$ cat src/rtl/bcd_counter_pkg.sv
// Shared BCD types, digit limits and validity helper for the up/down counter.
package bcd_counter_pkg;

  typedef logic [3:0] bcd_digit_t;

  localparam bcd_digit_t BCD_MAX = 4'd9;
  localparam bcd_digit_t BCD_MIN = 4'd0;

  function automatic logic is_valid_bcd(input bcd_digit_t d);
    return d <= BCD_MAX;
  endfunction

endpackage

$ cat src/rtl/bcd_digit_cell.sv
// One BCD digit register with its increment/decrement and carry/borrow logic.
module bcd_digit_cell
  import bcd_counter_pkg::*;
(
  input  logic       clock,
  input  logic       reset_n,
  input  logic       load,
  input  bcd_digit_t load_digit,
  input  logic       carry_in,
  input  logic       borrow_in,
  output bcd_digit_t digit,
  output logic       carry_out,
  output logic       borrow_out
);

  // A digit only ripples onward when it rolls over, so carries chain within one cycle.
  assign carry_out  = carry_in  && (digit == BCD_MAX);
  assign borrow_out = borrow_in && (digit == BCD_MIN);

  always_ff @(posedge clock or negedge reset_n) begin
    if (!reset_n) begin
      digit <= BCD_MIN;
    end else if (load) begin
      digit <= is_valid_bcd(load_digit) ? load_digit : BCD_MIN;
    end else if (carry_in) begin
      digit <= carry_out ? BCD_MIN : digit + 4'd1;
    end else if (borrow_in) begin
      digit <= borrow_out ? BCD_MAX : digit - 4'd1;
    end
  end

endmodule

$ cat src/rtl/bcd_updown_counter.sv
// Multi-digit BCD up/down counter with load, wrap or saturate at the limits,
// and cascadable terminal output.
module bcd_updown_counter
  import bcd_counter_pkg::*;
#(
  parameter int DIGITS   = 4,
  parameter bit SATURATE = 1'b0
) (
  input  logic                clock,
  input  logic                reset_n,
  input  logic                enable,
  input  logic                up_down,
  input  logic                load,
  input  logic [4*DIGITS-1:0] load_value,
  output logic [4*DIGITS-1:0] count,
  output logic                terminal,
  output logic                wrap,
  output logic                load_error
);

  logic [DIGITS:0] carry;
  logic [DIGITS:0] borrow;
  bcd_digit_t      digits [DIGITS];
  logic            at_max;
  logic            at_min;
  logic            load_bad;
  logic            step;
  logic            limit_cross;

  always_comb begin
    at_max   = 1'b1;
    at_min   = 1'b1;
    load_bad = 1'b0;
    for (int i = 0; i < DIGITS; i++) begin
      at_max   = at_max && (digits[i] == BCD_MAX);
      at_min   = at_min && (digits[i] == BCD_MIN);
      load_bad = load_bad || !is_valid_bcd(load_value[4*i +: 4]);
    end
  end

  assign terminal = enable && (up_down ? at_max : at_min);

  // In saturating mode the step is suppressed at the limit so the count holds.
  assign step      = enable && !(SATURATE && terminal);
  assign carry[0]  = step && up_down;
  assign borrow[0] = step && !up_down;

  // A rollover shows up as a carry/borrow leaving the top digit.
  assign limit_cross = SATURATE ? terminal : (carry[DIGITS] || borrow[DIGITS]);

  for (genvar i = 0; i < DIGITS; i++) begin : g_digit
    bcd_digit_cell u_cell (
      .clock      (clock),
      .reset_n    (reset_n),
      .load       (load),
      .load_digit (load_value[4*i +: 4]),
      .carry_in   (carry[i]),
      .borrow_in  (borrow[i]),
      .digit      (digits[i]),
      .carry_out  (carry[i+1]),
      .borrow_out (borrow[i+1])
    );
    assign count[4*i +: 4] = digits[i];
  end

  always_ff @(posedge clock or negedge reset_n) begin
    if (!reset_n) begin
      wrap       <= 1'b0;
      load_error <= 1'b0;
    end else begin
      wrap       <= !load && limit_cross;
      load_error <= load && load_bad;
    end
  end

endmodule
$ cat config.mk
export PLATFORM = ihp-sg13g2
export DESIGN_NAME = bcd_updown_counter
export DESIGN_NICKNAME = d
export VERILOG_FILES = /design/src/rtl/bcd_counter_pkg.sv /design/src/rtl/bcd_digit_cell.sv /design/src/rtl/bcd_updown_counter.sv
export SDC_FILE = /design/constraint.sdc
export NUM_CORES = 1
export LEC_CHECK = 0
export ABC_AREA = 0
export CAP_MARGIN = 20
export CORE_UTILIZATION = 55
export CTS_BUF_LIST = sg13g2_buf_2 sg13g2_buf_4 sg13g2_buf_8
export CTS_CLUSTER_SIZE = 6
export DETAILED_ROUTE_END_ITERATION = 10
export DONT_BUFFER_PORTS = 1
export GPL_TIMING_DRIVEN = 1
export PLACE_DENSITY = 0.73
export SLEW_MARGIN = 0
export SYNTH_ARGS = -nofsm -noshare
export SYNTH_HDL_FRONTEND = slang
export SYNTH_SLANG_ARGS = --single-unit
$ cat constraint.sdc
create_clock -name clock -period 1.8 [get_ports clock]
set_input_delay 0.18 -clock clock [delete_from_list [all_inputs] [get_ports clock]]
set_output_delay 0.18 -clock clock [all_outputs]
set_load 0.1 [all_outputs]
==> metrics.csv, run 1 <==
metric,value,unit
cells resized by post-CTS repair,0,
Slew Limit Fails,0,
input/output buffers,0,
Tightest Pin Transition,0.563,ns
H-tree depth,2,
pin count of the biggest net entering global routing,40,
WHS Endpoint,wrap,
later-pin clock latency in the skew report,0.19,ns
Vias/cell,7.24,
setup tns final,0,ns
reg2reg end,g_digit[1].u_cell.digit[3],
WL final,6.35,mm
CP Class,reg -> out,
final net count,261,
detailed-placement wirelength estimate,4.85,mm
Post-Syn Nets,244,
1st-iter DRT viols,90,
hold path cells,1,
clk_skew,0.00485,ns
element type at the critical path end,output port,
Relative slew margins,77.5,%
synth warn,1,
die width,107,µm
Synth cell types,33,
MaxCap Viol Count,0,
"Data arrival, critical path",1.43,ns
outcome,completed,
tap cell count,0,
hold buffers post-CTS,0,
flop-to-flop setup slack,0.29,ns
R2R depth,8,
Tcrit/Tclk final,89.4,%
Routed Antenna Nets,0,
hold path start,load,
max-fanout violation count,0,
clk slew on worst S/H paths,0.04,ns
register area share after synthesis,30.5,%
initial antenna violation count,0,
clock sinks,18,
"Max FO, Critical Path",6,
Syn Area/Cell,13.0,µm²
DRC,0,
fin util,62.6,%
ratio of cells with drive above 1 in the final layout,9.96,%
clk buf depth,2,
gp weighted congestion,0.515,
vias in the first global route,1668,
root buf cell,buf_4,
first-pass GRT wire length,10.2,mm
Die Y,107,µm
drt first pass iters,4,
average wire per standard cell,26.4,µm
final worst-path setup slack,0.191,ns
synthesis-stage register bit count,18,
Worst VDD drop,0.00354,V
pre-CTS setup slack,0.338,ns
io pins,40,
die area,11600,µm²
fmax,621,MHz
Tmin final,1.61,ns
Metal2 wire length,3.24,mm
DR WL Metal3,2.83,mm
Num CTS Buffers,5,
RR Startpoint,g_digit[1].u_cell.digit[1],
Layout area overhead,6.03,%
# setup viols final,0,
Setup crit start kind,flop,
min-delay worst type,in -> reg,
RSZ-0062 raised after global routing,false,
WP data required,1.62,ns
# Post-CTS Setup Buffers,0,
P_leak,130,nW
Total GRT Usage,7.91,%
Fin. Hold Viols,0,
cell row count,18,
core area,4900,µm²
Post-Synthesis Cells,223,
Metal4 wire len,252,µm
grt ovf,0,
total number of vias,1746,
Antenna Cells,0,
pwr/cell area,412,nW/µm²
synthesized area,2890,µm²
CTS tree,built,
Initial Util,59.0,%
-- final cells by class --
class	instances	area [µm²]
Clock inverter	2	10.9
Multi-Input combinational cell	177	1800
Fill cell	258	1830
Inverter	9	49.0
Timing Repair Buffer	29	227
Clock buffer	6	81.6
Sequential cell	18	900
-- critical path, cell delays in order (launching register included) --
cell      delay [ns]
dfrbpq_1        0.22
or3_1           0.21
or4_1           0.21
nor3_1          0.14
and2_1          0.13
a21oi_1         0.05
nor3_2          0.13
buf_8           0.15
-- logic make-up (layout without fill, tap and decap cells) --
kind of cell,count (synthesis),after routing,share of synthesized area (%)
simple gates,107,107,36.0
xor+xnor,5,5,2.51
buf+inv,28,46,7.60
compound gates,63,63,22.2
mux,2,2,1.26
flops,18,18,30.5
-- how the worst max path moves through the flow --
stage,from,end,depth (start not counted)
floorplan,g_digit[0].u_cell.digit[0],terminal,6
global placement,g_digit[1].u_cell.digit[1],g_digit[1].u_cell.digit[3],8
detailed placement,g_digit[1].u_cell.digit[1],g_digit[1].u_cell.digit[3],8
CTS,g_digit[0].u_cell.digit[3],terminal,6
global route,g_digit[0].u_cell.digit[3],terminal,6
finish,g_digit[2].u_cell.digit[1],terminal,7
-- per-stage QoR --
stage	cell area (µm²)	power, mW	hold slack, ns	instances
after floorplan	2930	0.997	0.277	223
after detailed placement	2970	1.05	0.260	233
after CTS	3060	1.26	0.0655	241
after global routing	3060	1.32	0.0657	241
final	3060	1.26	0.0601	241
after global placement	2970	1.04	0.259	233
-- cell usage in the layout (no fill, tap or decap), types with 3 or more instances in the layout --
cell,instances
o21ai_1,31
buf_1,28
a21oi_1,16
nor2_1,13
nand3_1,13
nor3_1,12
inv_1,11
nor4_1,10
dfrbpq_2,10
nor2b_1,9
nand2b_1,9
nand4_1,8
nand2_1,8
a221oi_1,8
dfrbpq_1,8
xnor2_1,5
buf_4,5
or2_1,4
and2_1,4
and3_1,4
a21o_1,4
a22oi_1,3
-- per-layer routing --
| metal | vias to the layer above | GRT usage (%) | part of all wire [%] |
|---|---|---|---|
| Metal5 | - | 0 | 0.41 |
| Metal4 | 8 | 0.0426 | 4.0 |
| Metal3 | 80 | 12.4 | 45 |
| Metal2 | 800 | 20.1 | 51 |
| Metal1 | 858 | - | - |
-- registers in the layout, summed over array words and instances (netlist names) --
name	count
load_error	1
wrap	1
g_digit.u_cell.digit	16
-- cells in the mapped netlist --
| cell | instances | area, µm² |
|---|---|---|
| o21ai_1 | 31 | 281 |
| dfrbpq_1 | 18 | 882 |
| a21oi_1 | 16 | 145 |
| nand3_1 | 13 | 118 |
| nor2_1 | 13 | 94.3 |
| nor3_1 | 13 | 118 |
| buf_1 | 12 | 87.1 |
| nor4_1 | 10 | 109 |
| inv_1 | 9 | 49.0 |
| nand2b_1 | 9 | 81.6 |
| nor2b_1 | 9 | 81.6 |
| a221oi_1 | 8 | 116 |
| nand2_1 | 8 | 58.1 |
| nand4_1 | 8 | 87.1 |
| buf_2 | 5 | 45.4 |
| xnor2_1 | 5 | 72.6 |
| a21o_1 | 4 | 50.8 |
| and2_1 | 4 | 36.3 |
| and3_1 | 4 | 50.8 |
| or2_1 | 4 | 36.3 |
| a22oi_1 | 3 | 32.5 |
| mux2_1 | 2 | 36.3 |
| nand3b_1 | 2 | 25.4 |
| nor2_2 | 2 | 21.8 |
| or3_1 | 2 | 25.4 |
| or4_1 | 2 | 29.0 |
| a21oi_2 | 1 | 14.5 |
| and4_1 | 1 | 14.5 |
| buf_4 | 1 | 14.5 |
| buf_8 | 1 | 23.6 |
| nand2b_2 | 1 | 14.5 |
| nor3_2 | 1 | 16.3 |
| nor4_2 | 1 | 21.8 |
-- where the power goes --
| part | total, mW | switching (mW) | internal (mW) |
|---|---|---|---|
| registers | 0.641 | 0.0399 | 0.601 |
| clock network | 0.218 | 0.101 | 0.116 |
| logic | 0.405 | 0.302 | 0.104 |
(Power assumes the default switching activity.)
==> inputs of run 2 (changes only) <==
CORE_MARGIN = 24   (was unset)
CORE_UTILIZATION = 40   (was 55)
PLACE_DENSITY = 0.56   (was 0.73)
==> metrics.csv, run 2 (synthesis results as in run 1) <==
metric,value,unit
outcome,completed,
hold buffers post-CTS,0,
input/output buffers,0,
root buf cell,buf_4,
worst path cell trace,"nor2b_1, nand3_1, nor3_1, and2_1, a21oi_1, nor3_2, buf_8",
MaxCap Viol Count,0,
internal power,0.809,mW
detailed-placement wirelength estimate,5.14,mm
# fillers,440,
P_leak,238,nW
setup tns final,0,ns
worst-path cell with the longest stage delay,dfrbpq_2,
die width,133,µm
total number of vias,1609,
# Post-CTS Setup Buffers,0,
Worst VDD drop,0.00235,V
Total GRT Usage,5.18,%
grt ovf,0,
average wire per standard cell,27.9,µm
Largest register FFs,16,
WL final,6.62,mm
max-fanout violation count,0,
element type at the critical path end,output port,
RSZ-0062 raised after global routing,false,
Vias/cell,6.79,
later-pin clock latency in the skew report,0.19,ns
"Power, Total",1.25,mW
clk_skew,0.00700,ns
CTS tree,built,
Tmin final,1.61,ns
pwr/cell area,412,nW/µm²
clk buf depth,2,
DR WL Metal3,3.25,mm
vias in the first global route,1617,
"Max FO, Critical Path",8,
tap cell count,0,
origin of the worst setup path,g_digit[0].u_cell.digit[3],
# setup viols final,0,
"Data arrival, critical path",1.43,ns
pin count of the biggest net entering global routing,40,
gp weighted congestion,0.525,
hold path cells,1,
Tightest Pin Transition,0.567,ns
Fin. Hold Viols,0,
Die Y,133,µm
drt first pass iters,4,
Num CTS Buffers,5,
cells resized by post-CTS repair,0,
R2R depth,8,
io pins,40,
Sw Ratio,35.3,%
DRC,0,
min-delay worst type,in -> reg,
Routed Antenna Nets,0,
clock network fraction of total power,16.6,%
Tcrit/Tclk final,89.5,%
initial antenna violation count,0,
Comb power frac,31.9,%
core area,6740,µm²
cell row count,21,
Antenna Cells,0,
first-pass GRT wire length,10.4,mm
RR Startpoint,g_digit[1].u_cell.digit[1],
Setup crit start kind,flop,
WP data required,1.62,ns
Layout area overhead,4.96,%
fmax,621,MHz
Slew Limit Fails,0,
clock sinks,18,
"commonest non-fill, non-tap cell in the layout",o21ai_1,
final net count,258,
Initial Util,42.9,%
top flop regs,"g_digit.u_cell.digit: 16 flops, load_error: 1 flops, wrap: 1 flops",
Relative slew margins,77.4,%
CP Class,reg -> out,
1st-iter DRT viols,114,
H-tree depth,2,
most frequent cells in the layout,"o21ai_1 (31), buf_1 (25), a21oi_1 (16)",
hold path start,load,
Metal2 wire length,3.21,mm
clk slew on worst S/H paths,0.04,ns
switching pwr,0.441,mW
die area,17700,µm²
Flop pwr share,51.5,%
ratio of cells with drive above 1 in the final layout,9.70,%
Metal4 wire len,163,µm
Top reg by flops,g_digit.u_cell.digit,
CP max stage delay,0.22,ns
[run 2: power by group through the flow]
stage / Sequential [mW] / Clock [mW] / Combinational, mW
CTS: 0.644 / 0.208 / 0.400
detailed placement: 0.650 / 0 / 0.398
global route: 0.649 / 0.228 / 0.430
floorplan: 0.794 / 0 / 0.203
global placement: 0.648 / 0 / 0.394
finish: 0.644 / 0.207 / 0.399
[run 2: worst max-delay path: cells and delay by family (launching register included)]
| family | cells | cell delay [ns] |
|---|---|---|
| buffers and inverters | 1 | 0.15 |
| DFF | 1 | 0.22 |
| AOI/OAI and AO/OA | 1 | 0.05 |
| and+or+nand+nor | 5 | 0.82 |
[run 2: per-layer routing]
layer	up-vias	share of wire [%]	track usage [%]
Metal5	-	0	0
Metal4	0	2.5	0
Metal1	857	-	-
Metal3	41	49	8.99
Metal2	711	48	12.1
[run 2: metrics by stage]
step                      utilization, %  hold slack (ns)  setup slack [ns]  area [µm²]  cells
final                               45.0           0.0530             0.189        3030    237
after global routing                45.0           0.0553            0.0493        3030    237
after CTS                           45.0           0.0683             0.182        3030    237
after detailed placement            43.7            0.271             0.331        2950    230
after global placement              43.7            0.272             0.337        2950    230
after floorplan                        -            0.277           0.00784        2930    223
[run 2: cell type report]
cell class / instances / area, µm² / share of cell area, %
clock inverter: 2 / 10.9 / 0.359
inverter: 9 / 49.0 / 1.61
sequential: 18 / 900 / 29.7
multi-input combinational: 177 / 1800 / 59.2
timing repair buffer: 26 / 205 / 6.76
clock buffer: 5 / 72.6 / 2.39
[run 2: worst paths after layout]
path | slack (ns) | end
max | 0.19 | terminal
min | 0.05 | wrap
max reg2reg | 0.31 | g_digit[1].u_cell.digit[3]
min reg2reg | 0.34 | wrap
min in group asynchronous | 0.08 | g_digit[2].u_cell.digit[1]
max in group asynchronous | 1.69 | g_digit[1].u_cell.digit[1]
==> inputs of run 3 (changes only) <==
CORE_UTILIZATION = 45   (was 40)
PLACE_DENSITY = 0.61   (was 0.56)
==> metrics.csv, run 3 (synthesis results as in run 1) <==
metric,value,unit
pwr/cell area,412,nW/µm²
"commonest non-fill, non-tap cell in the layout",o21ai_1,
min-delay worst type,in -> reg,
fmax,623,MHz
Comb power frac,32.0,%
switching pwr,0.440,mW
CTS tree,built,
die area,16400,µm²
outcome,completed,
Relative slew margins,77.8,%
vias in the first global route,1597,
Tightest Pin Transition,0.558,ns
pin count of the biggest net entering global routing,40,
clk slew on worst S/H paths,0.04,ns
element type at the critical path end,output port,
Sw Ratio,34.9,%
max-fanout violation count,0,
Worst Setup EP,terminal,
Num CTS Buffers,5,
Tcrit/Tclk final,89.2,%
io pins,40,
reg2reg end,g_digit[2].u_cell.digit[2],
# setup viols final,0,
core area,6020,µm²
setup tns final,0,ns
CP Class,reg -> out,
"Data arrival, critical path",1.43,ns
Flop pwr share,51.0,%
initial antenna violation count,0,
grt ovf,0,
gp weighted congestion,0.514,
placed cells,233,
cell row count,20,
detailed-placement wirelength estimate,5.35,mm
clock sinks,18,
most frequent cells in the layout,"o21ai_1 (31), buf_1 (28), a21oi_1 (16)",
WP data required,1.62,ns
root buf cell,buf_4,
MaxCap Viol Count,0,
WL final,6.72,mm
P_leak,196,nW
H-tree depth,2,
hold path cells,1,
clk buf depth,2,
FF/Latch Area,900,µm²
RR Startpoint,g_digit[0].u_cell.digit[0],
# fillers,362,
RSZ-0062 raised after global routing,false,
die width,128,µm
fin util,50.9,%
Setup crit start kind,flop,
Worst VDD drop,0.00503,V
hold buffers post-CTS,0,
origin of the worst setup path,g_digit[0].u_cell.digit[3],
cells resized by post-CTS repair,0,
total number of vias,1727,
tap cell count,0,
# Post-CTS Setup Buffers,0,
"Max FO, Critical Path",8,
average wire per standard cell,27.9,µm
Largest register FFs,16,
Layout area overhead,6.03,%
1st-iter DRT viols,218,
input/output buffers,0,
Layout Cells excl Fill,241,
top flop regs,"g_digit.u_cell.digit: 16 flops, load_error: 1 flops, wrap: 1 flops",
final net count,261,
Vias/cell,7.17,
DR WL Metal3,3.13,mm
DP Area,2970,µm²
first-pass GRT wire length,10.4,mm
Finished Cell Area,3060,µm²
later-pin clock latency in the skew report,0.19,ns
area of the multi-input gates,1800,µm²
clk_skew,0.00284,ns
drt first pass iters,4,
Antenna Cells,0,
Fin. Hold Viols,0,
internal power,0.821,mW
clock network fraction of total power,17.0,%
ratio of cells with drive above 1 in the final layout,9.96,%
Routed Antenna Nets,0,
Total GRT Usage,5.68,%
Initial Util,48.0,%
Slew Limit Fails,0,
R2R depth,7,
hold path start,load,
Top reg by flops,g_digit.u_cell.digit,
Metal4 wire len,354,µm
Metal2 wire length,3.24,mm
DRC,0,
Tmin final,1.61,ns
Die Y,128,µm
flop-to-flop setup slack,0.25,ns
## run 3: cell types whose count changed in the layout (fill, tap and decap cells not counted), sizes merged
cell and delta:
buf +4
## run 3: critical path, stage by stage, from the launching register on
cell and delay, ns:
dfrbpq_2 0.23, and4_1 0.24, nand4_1 0.18, nor4_1 0.18
a21oi_1 0.14, nor3_2 0.13, buf_8 0.13
## run 3: area by class of cell
type,instances,share of cell area [%]
multi-input combinational,177,58.6
clock buffer,6,2.66
inverter,9,1.60
clock inverter,2,0.355
sequential,18,29.4
timing repair buffer,29,7.40
## run 3: power by group through the flow
stage	Combinational (mW)	Sequential [mW]	Clock (mW)
detailed placement	0.403	0.649	0
CTS	0.404	0.643	0.219
global placement	0.395	0.648	0
floorplan	0.203	0.794	0
global route	0.435	0.649	0.237
finish	0.403	0.643	0.215
## run 3: how the worst min path moves through the flow
stage                            endpoint  slack [ns]
6_report                             wrap        0.06
5_1_grt                              wrap        0.06
4_1_cts                              wrap        0.07
3_5_place_dp                         wrap        0.27
3_3_place_gp                         wrap        0.26
2_1_floorplan  g_digit[2].u_cell.digit[1]        0.28
## run 3: layer usage
layer,GRT usage [%],up-vias,part of all wire [%]
Metal2,13.9,776,48
Metal5,0,-,0.030
Metal4,0.0864,2,5.3
Metal3,9.24,85,47
Metal1,-,864,-
## run 3: metrics by stage
stage	setup WS, ns	total power, mW	hold WS [ns]
after global routing	0.0323	1.32	0.0587
after detailed placement	0.305	1.05	0.266
final	0.194	1.26	0.0645
after CTS	0.171	1.27	0.0666
after floorplan	0.00784	0.997	0.277
after global placement	0.380	1.04	0.261
